The PDK used here is ASAP7 with modified .lib files: the timing, capacitance and power values were changed, while the .lef, .gds and wire RC files are unchanged. All results below are for the modified .lib, and differ from what the original PDK gives.

`config.mk`:
```
export PLATFORM = asap7
export DESIGN_NAME = exp_range_reduce
export DESIGN_NICKNAME = d
export VERILOG_FILES = /design/src/rtl/exp_pkg.sv /design/src/rtl/exp_rr_correct.sv /design/src/rtl/exp_range_reduce.sv
export SDC_FILE = /design/constraint.sdc
export NUM_CORES = 1
export LEC_CHECK = 0
export BUFFER_PORTS_ARGS = -buffer_cell BUFx2_ASAP7_75t_R
export CAP_MARGIN = 10
export CORE_UTILIZATION = 29
export CORNER = TC
export DETAILED_ROUTE_END_ITERATION = 12
export SYNTH_ARGS = -nofsm -noshare
export SYNTH_HDL_FRONTEND = slang
export SYNTH_SLANG_ARGS = --single-unit
export TC_NLDM_LIB_FILES = /design/modified/asap7sc7p5t_AO_RVT_TT_nldm_211120.lib /design/modified/asap7sc7p5t_INVBUF_RVT_TT_nldm_220122.lib /design/modified/asap7sc7p5t_OA_RVT_TT_nldm_211120.lib /design/modified/asap7sc7p5t_SIMPLE_RVT_TT_nldm_211120.lib /design/modified/asap7sc7p5t_SEQ_RVT_TT_nldm_220123.lib
export TNS_END_PERCENT = 1
```
`constraint.sdc`:
```
# times in ps, capacitances in fF
create_clock -name clk -period 2930 [get_ports clk]
set_input_delay 439.5 -clock clk [delete_from_list [all_inputs] [get_ports clk]]
set_output_delay 439.5 -clock clk [all_outputs]
set_load 0.5 [all_outputs]
```
`src/rtl/exp_pkg.sv`:
```
// Shared fixed-point constants and types for the exponential pipeline
// (range reduction, series evaluation, scaling).
package exp_pkg;

  localparam int IN_W_DEF   = 32;
  localparam int FRAC_W_DEF = 16;
  localparam int K_W_DEF    = 8;

  // round(ln2 * 2^16) and round(2^16 / ln2), both tied to FRAC_W_DEF = 16
  localparam int LN2_Q      = 45426;
  localparam int INV_LN2_Q  = 94548;

  typedef logic signed [IN_W_DEF-1:0] fx_t;
  typedef logic signed [K_W_DEF-1:0]  k_t;

endpackage

```
`src/rtl/exp_rr_correct.sv`:
```
// Combinational second stage of range reduction: r0 = x - k0*ln2, one-step
// correction into [0, ln2), then k narrowing (saturating when EXP_RR_OVF_EN is defined).
module exp_rr_correct
  import exp_pkg::*;
#(
  parameter int IN_W   = IN_W_DEF,
  parameter int FRAC_W = FRAC_W_DEF,
  parameter int K_W    = K_W_DEF,
  parameter int K0_W   = IN_W - FRAC_W + 2
) (
  input  logic signed [IN_W-1:0] i_x,
  input  logic signed [K0_W-1:0] i_k0,
  output logic signed [K_W-1:0]  o_k,
  output logic signed [IN_W-1:0] o_r,
  output logic                   o_ovf
);

  localparam int R0_W = K0_W + FRAC_W + 3;
  localparam int KC_W = K0_W + 1;
  localparam logic signed [KC_W-1:0] K_ONE = {{(KC_W-1){1'b0}}, 1'b1};

  logic signed [FRAC_W+1:0] w_ln2;
  logic signed [R0_W-1:0]   w_ln2_ext;
  logic signed [R0_W-1:0]   w_r0;
  logic signed [KC_W-1:0]   w_k0_ext;
  logic signed [R0_W-1:0]   w_rc;
  logic signed [KC_W-1:0]   w_kc;

  assign w_ln2     = (FRAC_W+2)'(LN2_Q);
  assign w_ln2_ext = R0_W'(w_ln2);
  assign w_k0_ext  = KC_W'(i_k0);
  assign w_r0      = R0_W'(i_x) - R0_W'(i_k0) * w_ln2_ext;

  // The floor estimate from the multiply can be off by one in either direction
  always_comb begin
    w_rc = w_r0;
    w_kc = w_k0_ext;
    if (w_r0[R0_W-1]) begin
      w_rc = w_r0 + w_ln2_ext;
      w_kc = w_k0_ext - K_ONE;
    end else if (w_r0 >= w_ln2_ext) begin
      w_rc = w_r0 - w_ln2_ext;
      w_kc = w_k0_ext + K_ONE;
    end else begin
      w_rc = w_r0;
      w_kc = w_k0_ext;
    end
  end

`ifdef EXP_RR_OVF_EN
  localparam logic signed [KC_W-1:0] K_MAX = {{(KC_W-K_W+1){1'b0}}, {(K_W-1){1'b1}}};
  localparam logic signed [KC_W-1:0] K_MIN = {{(KC_W-K_W+1){1'b1}}, {(K_W-1){1'b0}}};

  // Clamp k to the output range; a clamped k makes r meaningless, so zero it
  always_comb begin
    o_k   = K_W'(w_kc);
    o_r   = IN_W'(w_rc);
    o_ovf = 1'b0;
    if (w_kc > K_MAX) begin
      o_k   = {1'b0, {(K_W-1){1'b1}}};
      o_r   = {IN_W{1'b0}};
      o_ovf = 1'b1;
    end else if (w_kc < K_MIN) begin
      o_k   = {1'b1, {(K_W-1){1'b0}}};
      o_r   = {IN_W{1'b0}};
      o_ovf = 1'b1;
    end else begin
      o_k   = K_W'(w_kc);
      o_r   = IN_W'(w_rc);
      o_ovf = 1'b0;
    end
  end
`else
  assign o_k   = K_W'(w_kc);
  assign o_r   = IN_W'(w_rc);
  assign o_ovf = 1'b0;
`endif

endmodule

```
`src/rtl/exp_range_reduce.sv`:
```
// Range reduction x = k*ln2 + r, 0 <= r < ln2, as a 2-stage valid/ready pipeline.
// Optional k saturation and out_ovf port under EXP_RR_OVF_EN.
module exp_range_reduce
  import exp_pkg::*;
#(
  parameter int IN_W   = IN_W_DEF,
  parameter int FRAC_W = FRAC_W_DEF,
  parameter int K_W    = K_W_DEF
) (
  input  logic                   clk,
  input  logic                   rst,
  input  logic                   in_valid,
  output logic                   in_ready,
  input  logic signed [IN_W-1:0] in_x,
  output logic                   out_valid,
  input  logic                   out_ready,
  output logic signed [K_W-1:0]  out_k,
  output logic signed [IN_W-1:0] out_r
`ifdef EXP_RR_OVF_EN
  ,
  output logic                   out_ovf
`endif
);

  localparam int P_W  = IN_W + FRAC_W + 2;
  localparam int K0_W = P_W - 2*FRAC_W;

  logic signed [FRAC_W+1:0] w_inv;
  logic signed [P_W-1:0]    w_p;
  logic signed [K0_W-1:0]   w_k0;
  logic                     w_s2_adv;
  logic signed [K_W-1:0]    w_k;
  logic signed [IN_W-1:0]   w_r;
  logic                     w_ovf;

  logic                     r_s1_valid;
  logic signed [IN_W-1:0]   r_s1_x;
  logic signed [K0_W-1:0]   r_s1_k0;
  logic                     r_out_valid;
  logic signed [K_W-1:0]    r_out_k;
  logic signed [IN_W-1:0]   r_out_r;
  logic                     r_out_ovf;

  // x/ln2 in fixed point; dropping 2*FRAC_W bits with >>> is a floor
  assign w_inv    = (FRAC_W+2)'(INV_LN2_Q);
  assign w_p      = P_W'(in_x) * P_W'(w_inv);
  assign w_k0     = K0_W'(w_p >>> (2*FRAC_W));

  assign w_s2_adv = !r_out_valid || out_ready;
  assign in_ready = !r_s1_valid || w_s2_adv;

  exp_rr_correct #(
    .IN_W   (IN_W),
    .FRAC_W (FRAC_W),
    .K_W    (K_W),
    .K0_W   (K0_W)
  ) u_correct (
    .i_x   (r_s1_x),
    .i_k0  (r_s1_k0),
    .o_k   (w_k),
    .o_r   (w_r),
    .o_ovf (w_ovf)
  );

  always_ff @(posedge clk) begin
    if (rst) begin
      r_s1_valid <= 1'b0;
      r_s1_x     <= {IN_W{1'b0}};
      r_s1_k0    <= {K0_W{1'b0}};
    end else if (in_ready) begin
      r_s1_valid <= in_valid;
      r_s1_x     <= in_x;
      r_s1_k0    <= w_k0;
    end
  end

  // Output register only moves when empty or drained, so it holds under backpressure
  always_ff @(posedge clk) begin
    if (rst) begin
      r_out_valid <= 1'b0;
      r_out_k     <= {K_W{1'b0}};
      r_out_r     <= {IN_W{1'b0}};
      r_out_ovf   <= 1'b0;
    end else if (w_s2_adv) begin
      r_out_valid <= r_s1_valid;
      r_out_k     <= w_k;
      r_out_r     <= w_r;
      r_out_ovf   <= w_ovf;
    end
  end

  assign out_valid = r_out_valid;
  assign out_k     = r_out_k;
  assign out_r     = r_out_r;
`ifdef EXP_RR_OVF_EN
  assign out_ovf   = r_out_ovf;
`else
  logic w_ovf_unused;
  assign w_ovf_unused = r_out_ovf;
`endif

endmodule

```
`asap7_excerpts/config.mk`:
```
# From asap7/config.mk (excerpt)
# A value set with ?= is a default, which the design's own settings replace.
export DONT_USE_CELLS          = *x1p*_ASAP7* *xp*_ASAP7*
export DONT_USE_CELLS          += SDF* ICG*
export IO_PLACER_H             ?= M4
export IO_PLACER_V             ?= M5
export MIN_ROUTING_LAYER       ?= M2
export MIN_CLK_ROUTING_LAYER   ?= M4
export MAX_ROUTING_LAYER       ?= M7
```
`asap7_excerpts/tech.lef`:
```
# From asap7/lef/asap7_tech_1x_201209.lef (excerpt)
LAYER M1
  TYPE ROUTING ;
  DIRECTION VERTICAL ;
  PITCH 0.036 ;
  WIDTH 0.018 ;
END M1
LAYER M2
  TYPE ROUTING ;
  DIRECTION HORIZONTAL ;
  WIDTH 0.018 ;
  PITCH 0.045 0.036 ;
END M2
LAYER M3
  TYPE ROUTING ;
  DIRECTION VERTICAL ;
  PITCH 0.036 ;
  WIDTH 0.018 ;
END M3
LAYER M4
  TYPE ROUTING ;
  DIRECTION HORIZONTAL ;
  PITCH 0.048 ;
  WIDTH 0.024 ;
END M4
LAYER M5
  TYPE ROUTING ;
  DIRECTION VERTICAL ;
  PITCH 0.048 ;
  WIDTH 0.024 ;
END M5
LAYER M6
  TYPE ROUTING ;
  DIRECTION HORIZONTAL ;
  PITCH 0.064 ;
  WIDTH 0.032 ;
END M6
LAYER M7
  TYPE ROUTING ;
  DIRECTION VERTICAL ;
  PITCH 0.064 ;
  WIDTH 0.032 ;
  TYPE ROUTING ;
  DIRECTION VERTICAL ;
END M7
# From asap7/lef/asap7sc7p5t_28_R_1x_220121a.lef (excerpt)
SITE asap7sc7p5t
  CLASS CORE ;
  SIZE 0.054 BY 0.270 ;
END asap7sc7p5t
```
`asap7_excerpts/setRC.tcl`:
```
# From asap7/setRC.tcl (excerpt)
# Resistance in kohm and capacitance in fF, per um of wire. Final timing uses extracted values instead.
set_layer_rc -layer M2 -resistance 4.62311E-02 -capacitance 1.84542E-01
set_layer_rc -layer M3 -resistance 3.63251E-02 -capacitance 1.53955E-01
set_layer_rc -layer M4 -resistance 2.03083E-02 -capacitance 1.89434E-01
set_layer_rc -layer M5 -resistance 1.93005E-02 -capacitance 1.71593E-01
set_layer_rc -layer M6 -resistance 1.18619E-02 -capacitance 1.76146E-01
set_layer_rc -layer M7 -resistance 1.25311E-02 -capacitance 1.47030E-01
set_wire_rc -signal -resistance 3.23151E-02 -capacitance 1.73323E-01
set_wire_rc -clock -resistance 5.13971E-02 -capacitance 1.44549E-01
```
`asap7_excerpts/modified/cells.lib`:
```
/* Modified .lib (not the original ASAP7 values) */
/* An excerpt, not the whole library; the values are the modified ones that the flow read. It holds,
   for a selection of cell families, the type with the most total area after synthesis of run 1.
   Some cells of the worst setup path after layout of run 1 are included. Delay tables are given for
   some arcs of that path, cut to the rows and columns near its slews and loads. Where several
   tables fit an arc's edges, the slowest sets its delay; tables that set no delay on this path are
   left out. The other tables are samples, cut to their first index points. All files have the units
   and conditions of the first. Other cells, attributes and tables are omitted. */
/* /design/modified/asap7sc7p5t_AO_RVT_TT_nldm_211120.lib (modified) */
library (asap7sc7p5t_AO_RVT_TT_nldm_211120) {
  delay_model : table_lookup;
  capacitive_load_unit (1,ff);
  leakage_power_unit : "1pW";
  time_unit : "1ps";
  voltage_unit : "1V";
  input_threshold_pct_fall : 50;
  input_threshold_pct_rise : 50;
  nom_voltage : 0.7;
  output_threshold_pct_fall : 50;
  output_threshold_pct_rise : 50;
  slew_lower_threshold_pct_fall : 10;
  slew_lower_threshold_pct_rise : 10;
  slew_upper_threshold_pct_fall : 90;
  slew_upper_threshold_pct_rise : 90;
  lu_table_template (delay_template_7x7_x1) {
    variable_1 : input_net_transition;
    variable_2 : total_output_net_capacitance;
  }
  cell (AO21x1_ASAP7_75t_R) {
    area : 0.08748;
    leakage_power () {
      value : 202.626;
    }
    pin (Y) {
      direction : output;
      function : "(A1 * A2) + (B)";
    }
    pin (A1) {
      direction : input;
      capacitance : 0.472621;
    }
    pin (A2) {
      direction : input;
      capacitance : 0.484517;
    }
    pin (B) {
      direction : input;
      capacitance : 0.485126;
    }
  }
  cell (AOI221x1_ASAP7_75t_R) {
    area : 0.20412;
    pin (Y) {
      direction : output;
      function : "(!A1 * !B1 * !C) + (!A1 * !B2 * !C) + (!A2 * !B1 * !C) + (!A2 * !B2 * !C)";
      timing () {
        related_pin : "A2";
        timing_sense : negative_unate;
        timing_type : combinational;
        when : "(A1 * !B1 * !B2 * !C)";
        cell_fall (delay_template_7x7_x1) {
          index_1 ("20, 40");
          index_2 ("0.72, 1.44");
          values ( \
            "24.8815, 30.6388", \
            "30.4867, 36.6972" \
          );
        }
      }
    }
    pin (A1) {
      direction : input;
      capacitance : 0.749935;
    }
    pin (A2) {
      direction : input;
      capacitance : 0.710143;
    }
    pin (B1) {
      direction : input;
      capacitance : 0.749666;
    }
    pin (B2) {
      direction : input;
      capacitance : 0.714939;
    }
    pin (C) {
      direction : input;
      capacitance : 0.738866;
    }
  }
}
/* /design/modified/asap7sc7p5t_INVBUF_RVT_TT_nldm_220122.lib (modified) */
library (asap7sc7p5t_INVBUF_RVT_TT_nldm_211120) {
  lu_table_template (delay_template_7x7_x1) {
    variable_1 : input_net_transition;
    variable_2 : total_output_net_capacitance;
  }
  cell (BUFx2_ASAP7_75t_R) {
    area : 0.0729;
    leakage_power () {
      value : 111.869;
    }
    pin (Y) {
      direction : output;
      function : "A";
    }
    pin (A) {
      direction : input;
      capacitance : 0.42208;
    }
  }
  cell (BUFx3_ASAP7_75t_R) {
    area : 0.08748;
    pin (Y) {
      direction : output;
      function : "A";
      timing () {
        related_pin : "A";
        timing_sense : positive_unate;
        timing_type : combinational;
        cell_fall (delay_template_7x7_x1) {
          index_1 ("20, 40");
          index_2 ("11.52, 23.04");
          values ( \
            "60.3332, 82.5332", \
            "71.9518, 93.9424" \
          );
        }
      }
    }
    pin (A) {
      direction : input;
      capacitance : 0.497376;
    }
  }
  cell (INVx1_ASAP7_75t_R) {
    area : 0.04374;
    leakage_power () {
      value : 58.321;
    }
    pin (Y) {
      direction : output;
      function : "!A";
      timing () {
        related_pin : "A";
        timing_sense : negative_unate;
        timing_type : combinational;
        cell_fall (delay_template_7x7_x1) {
          index_1 ("40, 80, 160, 320");
          index_2 ("1.44, 2.88, 5.76, 11.52, 23.04");
          values ( \
            "22.1, 30.4832, 43.4608, 66.5322, 112.505", \
            "29.4102, 41.1638, 58.4567, 84.3649, 130.396", \
            "38.7362, 55.0132, 79.0231, 114.24, 166.769", \
            "50.2186, 72.6455, 105.807, 154.601, 226.211" \
          );
        }
      }
    }
    pin (A) {
      direction : input;
      capacitance : 0.551736;
    }
  }
}
/* /design/modified/asap7sc7p5t_OA_RVT_TT_nldm_211120.lib (modified) */
library (asap7sc7p5t_OA_RVT_TT_nldm_211120) {
  lu_table_template (delay_template_7x7_x1) {
    variable_1 : input_net_transition;
    variable_2 : total_output_net_capacitance;
  }
  cell (OA21x2_ASAP7_75t_R) {
    area : 0.10206;
    leakage_power () {
      value : 293.406;
    }
    pin (Y) {
      direction : output;
      function : "(A1 * B) + (A2 * B)";
      timing () {
        related_pin : "A2";
        timing_sense : positive_unate;
        timing_type : combinational;
        cell_fall (delay_template_7x7_x1) {
          index_1 ("80, 160, 320");
          index_2 ("11.52, 23.04");
          values ( \
            "113.932, 148.516", \
            "137.131, 171.981", \
            "169.358, 204.204" \
          );
        }
      }
    }
    pin (A1) {
      direction : input;
      capacitance : 0.443747;
    }
    pin (A2) {
      direction : input;
      capacitance : 0.467913;
    }
    pin (B) {
      direction : input;
      capacitance : 0.458123;
    }
  }
}
/* /design/modified/asap7sc7p5t_SIMPLE_RVT_TT_nldm_211120.lib (modified) */
library (asap7sc7p5t_SIMPLE_RVT_TT_nldm_211120) {
  lu_table_template (delay_template_7x7_x1) {
    variable_1 : input_net_transition;
    variable_2 : total_output_net_capacitance;
  }
  power_lut_template (power_template_7x7_x1) {
    variable_1 : input_transition_time;
    variable_2 : total_output_net_capacitance;
  }
  cell (AND2x2_ASAP7_75t_R) {
    area : 0.08748;
    leakage_power () {
      value : 179.743;
    }
    pin (Y) {
      direction : output;
      function : "(A * B)";
    }
    pin (A) {
      direction : input;
      capacitance : 0.526825;
    }
    pin (B) {
      direction : input;
      capacitance : 0.573691;
    }
  }
  cell (AND4x1_ASAP7_75t_R) {
    area : 0.10206;
    pin (Y) {
      direction : output;
      function : "(A * B * C * D)";
      timing () {
        related_pin : "D";
        timing_sense : positive_unate;
        timing_type : combinational;
        cell_rise (delay_template_7x7_x1) {
          index_1 ("40, 80, 160");
          index_2 ("0.72, 1.44");
          values ( \
            "66.8865, 75.0081", \
            "74.4314, 82.708", \
            "85.539, 94.1703" \
          );
        }
      }
    }
    pin (A) {
      direction : input;
      capacitance : 0.648136;
    }
    pin (B) {
      direction : input;
      capacitance : 0.602248;
    }
    pin (C) {
      direction : input;
      capacitance : 0.598741;
    }
    pin (D) {
      direction : input;
      capacitance : 0.618879;
    }
  }
  cell (FAx1_ASAP7_75t_R) {
    area : 0.20412;
    leakage_power () {
      value : 322.527;
    }
    pin (CON) {
      direction : output;
      function : "(!A * !B) + (!A * !CI) + (!B * !CI)";
      timing () {
        related_pin : "B";
        timing_sense : negative_unate;
        timing_type : combinational;
        when : "(A * !CI)";
        cell_fall (delay_template_7x7_x1) {
          index_1 ("20, 40");
          index_2 ("0.72, 1.44, 2.88");
          values ( \
            "32.3454, 39.1472, 52.4522", \
            "41.3055, 49.0618, 62.619" \
          );
        }
      }
      internal_power () {
        related_pin : "CI";
        when : "(!A * B)";
        rise_power (power_template_7x7_x1) {
          index_1 ("5, 10, 20");
          index_2 ("0.72, 1.44, 2.88");
          values ( \
            "0.130609, 0.131116, 0.131596", \
            "0.129685, 0.130131, 0.130722", \
            "0.126866, 0.12822, 0.129057" \
          );
        }
      }
    }
    pin (SN) {
      direction : output;
      function : "(A * B * !CI) + (A * !B * CI) + (!A * B * CI) + (!A * !B * !CI)";
    }
    pin (A) {
      direction : input;
      capacitance : 1.4433;
    }
    pin (B) {
      direction : input;
      capacitance : 1.5774;
    }
    pin (CI) {
      direction : input;
      capacitance : 1.18062;
    }
  }
  cell (NAND2x1_ASAP7_75t_R) {
    area : 0.08748;
    leakage_power () {
      value : 70.2513;
    }
    pin (Y) {
      direction : output;
      function : "(!A) + (!B)";
      timing () {
        related_pin : "B";
        timing_sense : negative_unate;
        timing_type : combinational;
        cell_rise (delay_template_7x7_x1) {
          index_1 ("160, 320");
          index_2 ("1.44, 2.88, 5.76");
          values ( \
            "58.3621, 77.3109, 106.425", \
            "81.3769, 107.674, 147.148" \
          );
        }
      }
    }
    pin (A) {
      direction : input;
      capacitance : 0.841656;
    }
    pin (B) {
      direction : input;
      capacitance : 0.841781;
    }
  }
  cell (NOR2x1_ASAP7_75t_R) {
    area : 0.08748;
    leakage_power () {
      value : 64.8296;
    }
    pin (Y) {
      direction : output;
      function : "(!A * !B)";
      timing () {
        related_pin : "B";
        timing_sense : negative_unate;
        timing_type : combinational;
        cell_rise (delay_template_7x7_x1) {
          index_1 ("40, 80");
          index_2 ("0.72, 1.44, 2.88, 5.76");
          values ( \
            "26.4918, 34.4995, 47.0844, 66.6659", \
            "33.6315, 44.545, 61.3484, 87.6583" \
          );
        }
      }
    }
    pin (A) {
      direction : input;
      capacitance : 0.971319;
    }
    pin (B) {
      direction : input;
      capacitance : 0.986665;
    }
  }
  cell (OR2x2_ASAP7_75t_R) {
    area : 0.08748;
    leakage_power () {
      value : 151.688;
    }
    pin (Y) {
      direction : output;
      function : "(A) + (B)";
    }
    pin (A) {
      direction : input;
      capacitance : 0.471247;
    }
    pin (B) {
      direction : input;
      capacitance : 0.484311;
    }
  }
  cell (OR4x1_ASAP7_75t_R) {
    area : 0.10206;
    pin (Y) {
      direction : output;
      function : "(A) + (B) + (C) + (D)";
      timing () {
        related_pin : "B";
        timing_sense : positive_unate;
        timing_type : combinational;
        cell_fall (delay_template_7x7_x1) {
          index_1 ("20, 40");
          index_2 ("0.72, 1.44");
          values ( \
            "71.6943, 79.464", \
            "80.5579, 88.3014" \
          );
        }
      }
    }
    pin (A) {
      direction : input;
      capacitance : 0.554443;
    }
    pin (B) {
      direction : input;
      capacitance : 0.513225;
    }
    pin (C) {
      direction : input;
      capacitance : 0.509433;
    }
    pin (D) {
      direction : input;
      capacitance : 0.527526;
    }
  }
  cell (XNOR2x2_ASAP7_75t_R) {
    area : 0.16038;
    leakage_power () {
      value : 262.556;
    }
    pin (Y) {
      direction : output;
      function : "(A * B) + (!A * !B)";
      timing () {
        related_pin : "A";
        timing_sense : negative_unate;
        timing_type : combinational;
        when : "!B";
        cell_fall (delay_template_7x7_x1) {
          index_1 ("40, 80");
          index_2 ("1.44, 2.88, 5.76");
          values ( \
            "56.1604, 60.867, 68.5832", \
            "64.6428, 69.3316, 77.0293" \
          );
        }
      }
      internal_power () {
        related_pin : "B";
        when : "!A";
        rise_power (power_template_7x7_x1) {
          index_1 ("5, 10, 20");
          index_2 ("1.44, 2.88, 5.76");
          values ( \
            "0.455413, 0.462702, 0.469865", \
            "0.451731, 0.458718, 0.465618", \
            "0.446309, 0.453296, 0.460589" \
          );
        }
      }
    }
    pin (A) {
      direction : input;
      capacitance : 0.807304;
    }
    pin (B) {
      direction : input;
      capacitance : 0.780489;
    }
  }
}
/* /design/modified/asap7sc7p5t_SEQ_RVT_TT_nldm_220123.lib (modified) */
library (asap7sc7p5t_SEQ_RVT_TT_nldm_220123) {
  lu_table_template (delay_template_7x7) {
    variable_1 : input_net_transition;
    variable_2 : total_output_net_capacitance;
  }
  power_lut_template (passive_power_template_7x1) {
    variable_1 : input_transition_time;
  }
  cell (DFFHQNx1_ASAP7_75t_R) {
    area : 0.2916;
    leakage_power () {
      value : 296.361;
    }
    pin (QN) {
      direction : output;
      function : "IQN";
    }
    pin (CLK) {
      direction : input;
      capacitance : 0.517462;
      internal_power () {
        when : "(!D * !QN)";
        fall_power (passive_power_template_7x1) {
          index_1 ("5, 10, 20");
          values ( \
            "0.45907, 0.456324, 0.451605" \
          );
        }
      }
    }
    pin (D) {
      direction : input;
      capacitance : 0.609116;
    }
    ff (IQN,IQNN) {
      clocked_on : "CLK";
      next_state : "!D";
    }
  }
  cell (DFFHQNx2_ASAP7_75t_R) {
    area : 0.30618;
    pin (QN) {
      direction : output;
      function : "IQN";
      timing () {
        related_pin : "CLK";
        timing_sense : non_unate;
        timing_type : rising_edge;
        cell_rise (delay_template_7x7) {
          index_1 ("20, 40");
          index_2 ("23.04, 46.08, 92.16");
          values ( \
            "158.835, 223.976, 352.484", \
            "166.483, 231.633, 360.138" \
          );
        }
      }
    }
    pin (CLK) {
      direction : input;
      capacitance : 0.517596;
    }
    pin (D) {
      direction : input;
      capacitance : 0.609342;
    }
    ff (IQN,IQNN) {
      clocked_on : "CLK";
      next_state : "!D";
    }
  }
}
```
The following results are with the modified .lib, not the original.
**Use of the excerpt's cells after synthesis of run 1**

Cells by type:

| library cell | count | total area (um^2) |
|---|---|---|
| FAx1 | 251 | 51.234 |
| XNOR2x2 | 291 | 46.671 |
| DFFHQNx1 | 90 | 26.244 |
| NAND2x1 | 191 | 16.709 |
| BUFx2 | 181 | 13.195 |
| INVx1 | 276 | 12.072 |
| AND2x2 | 135 | 11.810 |
| OA21x2 | 97 | 9.900 |
| AO21x1 | 103 | 9.010 |
| OR2x2 | 92 | 8.048 |
| NOR2x1 | 89 | 7.786 |
| AND4x1 | 30 | 3.062 |
| OR4x1 | 28 | 2.858 |
| AOI221x1 | 4 | 0.816 |
| BUFx3 | 4 | 0.350 |
| other types (32) | 670 | 86.838 |
| all cells | 2,532 | 306.603 |

**Slew, load and delay along the final worst setup path of run 1**

With extracted wires. A load is pins plus wire; the timer also models wire resistance, so a delay can differ from the table's value at that load.

- Path kind: register to register
- Clock arrival at the launching flip-flop: 108.8 ps

Arcs:

| library cell | arc | transitions | wire delay to the input (ps) | input slew (ps) | load (fF) | cell delay (ps) |
|---|---|---|---|---|---|---|
| DFFHQNx2 | CLK to QN | rise to rise | 0.0 | 36.8 | 28.79 | 178.0 |
| INVx1 | A to Y | rise to fall | 1.5 | 205.7 | 16.03 | 147.3 |
| NAND2x1 | B to Y | fall to rise | 2.4 | 192.2 | 1.89 | 69.3 |
| INVx1 | A to Y | rise to fall | 0.2 | 78.0 | 2.52 | 37.7 |
| NOR2x1 | B to Y | fall to rise | 0.1 | 43.6 | 2.27 | 42.9 |
| XNOR2x2 | A to Y | rise to fall | 0.1 | 53.9 | 1.27 | 58.5 |
| FAx1 | CI to CON | fall to rise | 0.1 | 15.2 | 1.51 | 44.2 |
| FAx1 | CON to SN | rise to fall | 0.0 | 75.8 | 1.31 | 45.2 |
| FAx1 | CI to CON | fall to rise | 0.1 | 68.7 | 0.64 | 55.3 |
| FAx1 | CON to SN | rise to fall | 0.0 | 80.1 | 0.69 | 37.2 |
| INVx1 | A to Y | fall to rise | 0.1 | 58.9 | 1.61 | 31.3 |
| FAx1 | B to CON | rise to fall | 0.1 | 36.2 | 0.59 | 38.2 |
| [... 12 more ...] | n/a | n/a | n/a | n/a | n/a | n/a |
| XNOR2x2 | B to Y | fall to fall | 0.5 | 61.3 | 3.19 | 55.4 |
| OR5x1 | E to Y | fall to fall | 0.2 | 25.1 | 1.68 | 105.0 |
| NOR2x1 | B to Y | fall to rise | 0.1 | 45.5 | 1.26 | 33.7 |
| AND4x1 | D to Y | rise to rise | 0.1 | 40.9 | 1.30 | 73.6 |
| AOI221x1 | A2 to Y | rise to fall | 0.1 | 38.7 | 0.58 | 28.9 |
| BUFx3 | A to Y | fall to fall | 0.0 | 33.9 | 20.74 | 79.9 |
| OR5x1 | A to Y | fall to fall | 3.1 | 100.6 | 2.43 | 128.3 |
| OR5x1 | B to Y | fall to fall | 0.3 | 57.9 | 7.17 | 152.6 |
| OA21x2 | A2 to Y | fall to fall | 1.2 | 119.8 | 13.54 | 129.8 |
| AND3x2 | B to Y | fall to fall | 4.8 | 102.8 | 2.27 | 80.9 |
| OR4x1 | B to Y | fall to fall | 0.1 | 28.1 | 0.45 | 72.4 |
| OA211x2 | B to Y | fall to fall | 0.0 | 26.9 | 0.72 | 73.7 |

- Data arrival time: 2,632.4 ps
- Required time: 3,036.4 ps
- Setup slack: 404.0 ps

The following results are with the modified .lib, not the original.
==> results of run 1 <==
## worst max-delay path by stage
stage	from	end	slack [ps]	depth (start not counted)
floorplan	r_s1_k0[6]	out_r[2]	775	31
global placement	r_s1_k0[16]	out_r[2]	429	31
detailed placement	r_s1_k0[16]	out_r[2]	419	31
CTS	r_s1_k0[16]	out_r[2]	405	31
global route	r_s1_k0[16]	out_r[2]	290	31
finish	r_s1_k0[16]	out_r[2]	404	31
## cells in the final DEF (no fill, tap or decap), types with 82 or more instances in the layout
cell | synthesis | routed
NOR2x1 | 89 | 89
FAx1 | 251 | 251
INVx1 | 276 | 274
AND2x2 | 135 | 135
AO21x1 | 103 | 103
OA211x2 | 82 | 82
XOR2x2 | 117 | 117
OR2x2 | 92 | 92
OA21x2 | 97 | 97
NAND2x1 | 191 | 191
XNOR2x2 | 291 | 291
DFFHQNx1 | 90 | 89
## sequential cells by signal, indices dropped and copies added (netlist names)
| name | cells |
|---|---|
| out_r | 32 |
| r_s1_x | 31 |
| r_s1_k0 | 17 |
| out_k | 8 |
| out_valid | 1 |
| r_s1_valid | 1 |
## stage by stage
stage | cell area [sq um] | cells | worst slack (ps)
after detailed placement | 309 | 2741 | 419
after global placement | 309 | 2741 | 429
after CTS | 312 | 2757 | 405
after global routing | 312 | 2757 | 290
after floorplan | 307 | 2532 | 775
final | 312 | 2757 | 404
## cell families after synthesis
| group | Yosys count |
|---|---|
| adder cells (fa/ha/maj) | 322 |
| AO/OA/AOI/OAI | 491 |
| buffers and inverters | 466 |
| XOR/XNOR | 409 |
| flip-flops | 90 |
| AND/OR/NAND/NOR | 754 |
## final cells by class
type | instances | area (sq um) | share of cell area (%)
Sequential cell | 90 | 26.3 | 8.42
Tap cell | 301 | 8.78 | 2.82
Clock inverter | 7 | 1.53 | 0.491
Timing Repair Buffer | 97 | 7.36 | 2.36
Clock buffer | 9 | 1.57 | 0.505
Inverter | 277 | 12.2 | 3.90
Multi-Input combinational cell | 1976 | 254 | 81.5
## critical path, delay by kind of cell, from the launching register on
| family | cells | cell delay [ps] |
|---|---|---|
| buffers and inverters | 5 | 319 |
| DFF | 1 | 178 |
| and+or+nand+nor | 14 | 1082 |
| AOI/OAI and AO/OA | 5 | 335 |
| adders and majority gates | 4 | 396 |
| xor gates and xnor gates | 3 | 197 |
## layer usage
| metal | wire length [um] | part of all wire, % | up-vias | global-route usage [%] |
|---|---|---|---|---|
| M3 | 3230 | 49 | 972 | 13.5 |
| M6 | 0 | 0 | 0 | 0 |
| M2 | 2820 | 43 | 12200 | 16.9 |
| M7 | 0 | 0 | - | 0 |
| M5 | 113 | 1.7 | 0 | 1.04 |
| M1 | - | - | 7629 | - |
| M4 | 461 | 7.0 | 70 | 0.992 |
==> flow_metrics.tcl, run 1 <==
set metrics [dict create \
    status "finished, final reports clean" \
    synthSimpleGateAreaFrac_pct 22.4 \
    via_per_inst 7.56 \
    worstSetupStartpointType "register" \
    cts_hold_buf 0 \
    min_period_ps 2526 \
    drt-total-wl_mm 6.63 \
    rsz0062_at_grt "no" \
    critPathMaxStageDelay_ps 178 \
    placementRows 120 \
    ctsResizeCount 0 \
    synth_common_cells "XNOR2x2 (291), INVx1 (276), FAx1 (251)" \
    clock_sinks 90 \
    tightest_slew_ps 282 \
    layout-drive-gt1-share_pct 42.8 \
    netlist_area_sq_um 307 \
    synth_xor_xnor_area_share_pct 21.4 \
    grt_overflow 0 \
    num-fill-cells 4865 \
    grt_usage_pct 6.69 \
    yosysUniqueCellTypes 47 \
    drt_first_pass_iters 5 \
    pin_count 78 \
    final_nets 2738 \
    root_buffer "BUFx8" \
    finalMaxSlewViolations 0 \
    utilization_pct 29.6 \
    drtAntennaViolNets 0 \
    fmax_mhz 396 \
    synth-compound-area-share_pct 19.3 \
    required_ps 3036 \
    cts_buffers 9 \
    synth_comb_area_leader "simple AND/OR/NAND/NOR gates" \
    ys_seq_area_share_pct 8.56 \
    clk_pin_slew_ps 38 \
    r2r-start "r_s1_k0[16]" \
    wl_per_cell_um 2.41 \
    r2r_end "out_r[2]" \
    hp-start "out_r[31]" \
    drc 0 \
    arrival_ps 2632 \
    antennaDiodeCount 0 \
    whs_endpoint "out_r[31]" \
    ff2ff_setup_slack_ps 404 \
    rr_worst_depth 31 \
    fin_crit_sh_pct 86.2 \
    cp_slowest_cell "DFFHQNx2" \
    die_h_um 34.5 \
    yosys.area_share.adder_pct 19.7 \
    slew_headroom_pct 12.0 \
    synth_ff_type "DFFHQNx1" \
    setup_violations 0 \
    finalSetupTns_ps 0 \
    synth.area.top_cells "FAx1 (17%), XNOR2x2 (15%), DFFHQNx1 (8.6%)" \
    synthArstFlopShare_pct 0 \
    cts_max_path_buffers 2 \
    die_width_um 34.5 \
    synthToLayoutAreaGrowth_pct 1.68 \
    crit_fanout 36 \
    yosys.area.top_type "FAx1" \
    port_buffers 77 \
    cap_viol_max_count 0 \
    netlist.area_leader.share_pct 16.7 \
    hold_class "reg -> reg" \
    dpl.hpwl_mm 5.46 \
    path_class "reg -> reg" \
    fp.coreArea_sq_um 1050 \
    vias 20800 \
    grt_pass1_wl_mm 10.3 \
    place_congestion 0.588 \
    hold_depth 1 \
    drt_iter0_markers 460 \
    finClkSkew_ps 9.31 \
    cts_tree "done" \
    grt_max_degree 48 \
    htreeDepth 3 \
    first_global_vias 18900 \
    clk_latency_ps 111 \
    initial_core_util_pct 29.2 \
    cts_setup_buffers 0 \
    ys_ff_latch 90 \
    ys_warn_count 1 \
    yosysMostFrequentCell "XNOR2x2" \
    hold_viol 0 \
    synth.avg_cell_area_sq_um 0.121 \
    dieArea_sq_um 1190 \
    fin_hold_ws_ps 81.1 \
    syn-instance-count 2532 \
    syn-num-nets 2819 \
    cp-end-kind "register" \
]
Power of run 1 is not shown: default switching activity piles up to over one toggle a cycle in this logic, so the estimate is an artifact.
==> run 2, diff against run 1 <==
--- a/config.mk
+++ b/config.mk
@@ -5,6 +5,7 @@
 export SDC_FILE = /design/constraint.sdc
 export NUM_CORES = 1
 export LEC_CHECK = 0
+export ABC_AREA = 1
 export BUFFER_PORTS_ARGS = -buffer_cell BUFx2_ASAP7_75t_R
 export CAP_MARGIN = 10
 export CORE_UTILIZATION = 29
@@ -12,6 +13,8 @@
 export DETAILED_ROUTE_END_ITERATION = 12
 export SYNTH_ARGS = -nofsm -noshare
 export SYNTH_HDL_FRONTEND = slang
+export SYNTH_HIERARCHICAL = 1
+export SYNTH_MINIMUM_KEEP_SIZE = 0
 export SYNTH_SLANG_ARGS = --single-unit
 export TC_NLDM_LIB_FILES = /design/modified/asap7sc7p5t_AO_RVT_TT_nldm_211120.lib /design/modified/asap7sc7p5t_INVBUF_RVT_TT_nldm_220122.lib /design/modified/asap7sc7p5t_OA_RVT_TT_nldm_211120.lib /design/modified/asap7sc7p5t_SIMPLE_RVT_TT_nldm_211120.lib /design/modified/asap7sc7p5t_SEQ_RVT_TT_nldm_220123.lib
 export TNS_END_PERCENT = 1
The following results are with the modified .lib, not the original.
==> run 2 against run 1 <==
Compared with the run above:
- first-iteration DRC count is 8.5% lower
- synthesized area is 10% higher
- flip-flop and latch count stayed put
- final cell count is 20% higher
- clock-buffer cell count is 1 higher
- clock skew is 0.69 ps higher
- sequential share of layout area is 0.81 points lower
- global-route usage is 0.29 points lower
- critical endpoint is now out_r[5]
- highest routed layer unchanged
==> flow_metrics.tcl, run 2 <==
set metrics [dict create \
    status "finished, final reports clean" \
    initial_core_util_pct 29.1 \
    hold_class "reg -> reg" \
    synthToLayoutAreaGrowth_pct 2.18 \
    root_buffer "BUFx8" \
    wl_per_cell_um 2.04 \
    cts_hold_buf 0 \
    drc 0 \
    grt_usage_pct 6.40 \
    min_period_ps 2001 \
    grt_overflow 0 \
    crit_fanout 46 \
    area.sequential_sq_um 26.2 \
    via_per_inst 6.53 \
    wl_m3_mm 3.34 \
    syn-instance-count 3035 \
    cts_buffers 9 \
    path_common_cell "INVx1" \
    htreeDepth 3 \
    drt-total-wl_mm 6.77 \
    synth.avg_cell_area_sq_um 0.111 \
    ctsResizeCount 0 \
    cts_setup_buffers 0 \
    num-fill-cells 5514 \
    antennaDiodeCount 0 \
    vias 21700 \
    layout-drive-gt1-share_pct 30.0 \
    m2Wirelength_mm 2.92 \
    place_congestion 0.601 \
    placementRows 126 \
    cp_slowest_cell "INVx1" \
    final_nets 3282 \
    finalInstanceArea_sq_um 345 \
    drt_iter0_markers 421 \
    fin_hold_ws_ps 91.7 \
    cts_max_path_buffers 2 \
    placed_cell_area_sq_um 342 \
    multi_input_area_sq_um 271 \
    arrival_ps 2089 \
    finClkSkew_ps 10.0 \
    layout_common_cells "INVx1 (636), NAND2x1 (455), XOR2x2 (337), FAx1 (250), AOI21x1 (199)" \
    netlist_area_sq_um 337 \
    dpl.hpwl_mm 6.01 \
    critPathBufInv 11 \
    clock_sinks 90 \
    grt_pass1_wl_mm 10.8 \
    tightest_slew_ps 241 \
    critPathMaxStageDelay_ps 140 \
    fp.coreArea_sq_um 1160 \
    slew_headroom_pct 24.5 \
    die_width_um 36.1 \
    worstSetupStartpointType "register" \
    finalSetupTns_ps 0 \
    drt_first_pass_iters 4 \
    cp-end-kind "register" \
    crit_family "buffers and inverters" \
    rsz0062_at_grt "no" \
    required_ps 3019 \
    setup_violations 0 \
    port_buffers 77 \
    drtAntennaViolNets 0 \
    die_h_um 36.1 \
    path_class "reg -> reg" \
    clk_latency_ps 113 \
    cap_viol_max_count 0 \
    fin_crit_sh_pct 68.3 \
    cts_tree "done" \
    final_common_cell "INVx1" \
    dieArea_sq_um 1300 \
    fmax_mhz 500 \
    pin_count 78 \
    first_global_vias 20600 \
    grt_max_degree 55 \
    ys_warn_count 33 \
    route.m4.wl_um 391 \
    largest_register_ffs 32 \
    hold_viol 0 \
    clk_pin_slew_ps 36 \
    finalMaxSlewViolations 0 \
    top_layer "M5" \
]
run 2: per-stage QoR:
stage,utilization [%],cells,setup slack [ps]
floorplan,-,3034,1223
global placement,29.5,3301,981
detailed placement,29.5,3301,952
CTS,29.7,3317,933
global route,29.7,3317,833
finish,29.7,3317,929
run 2: worst paths after layout:
path | to | startpoint | cells after the start | slack, ps
max reg2reg | out_r[5] | r_s1_k0[16] | 36 | 929
min | r_s1_k0[0] | r_s1_k0[0] | 2 | 92
min reg2reg | r_s1_k0[0] | r_s1_k0[0] | 2 | 92
max | out_r[5] | r_s1_k0[16] | 36 | 929
run 2: cell type report:
class                           instances  area share (%)
Clock buffer                           10           0.491
Clock inverter                          6           0.262
Inverter                              664            8.57
Multi-Input combinational cell       2145            78.5
Sequential cell                        90            7.61
Tap cell                              316            2.67
Timing Repair Buffer                   86            1.87
run 2: worst min-delay path: cells and delay by family, from the launching register on:
family	cells	cell delay (ps)
flip-flops	1	77
AO/OA/AOI/OAI	2	40
run 2: metal layers:
metal  global-route usage (%)  vias to the layer above
M1                          -                     8487
M2                       16.2                    12300
M3                       12.9                      776
M4                      0.882                       57
M5                      0.996                        0
M6                          0                        0
M7                          0                        -
Power of run 2 is left out for the same reason.
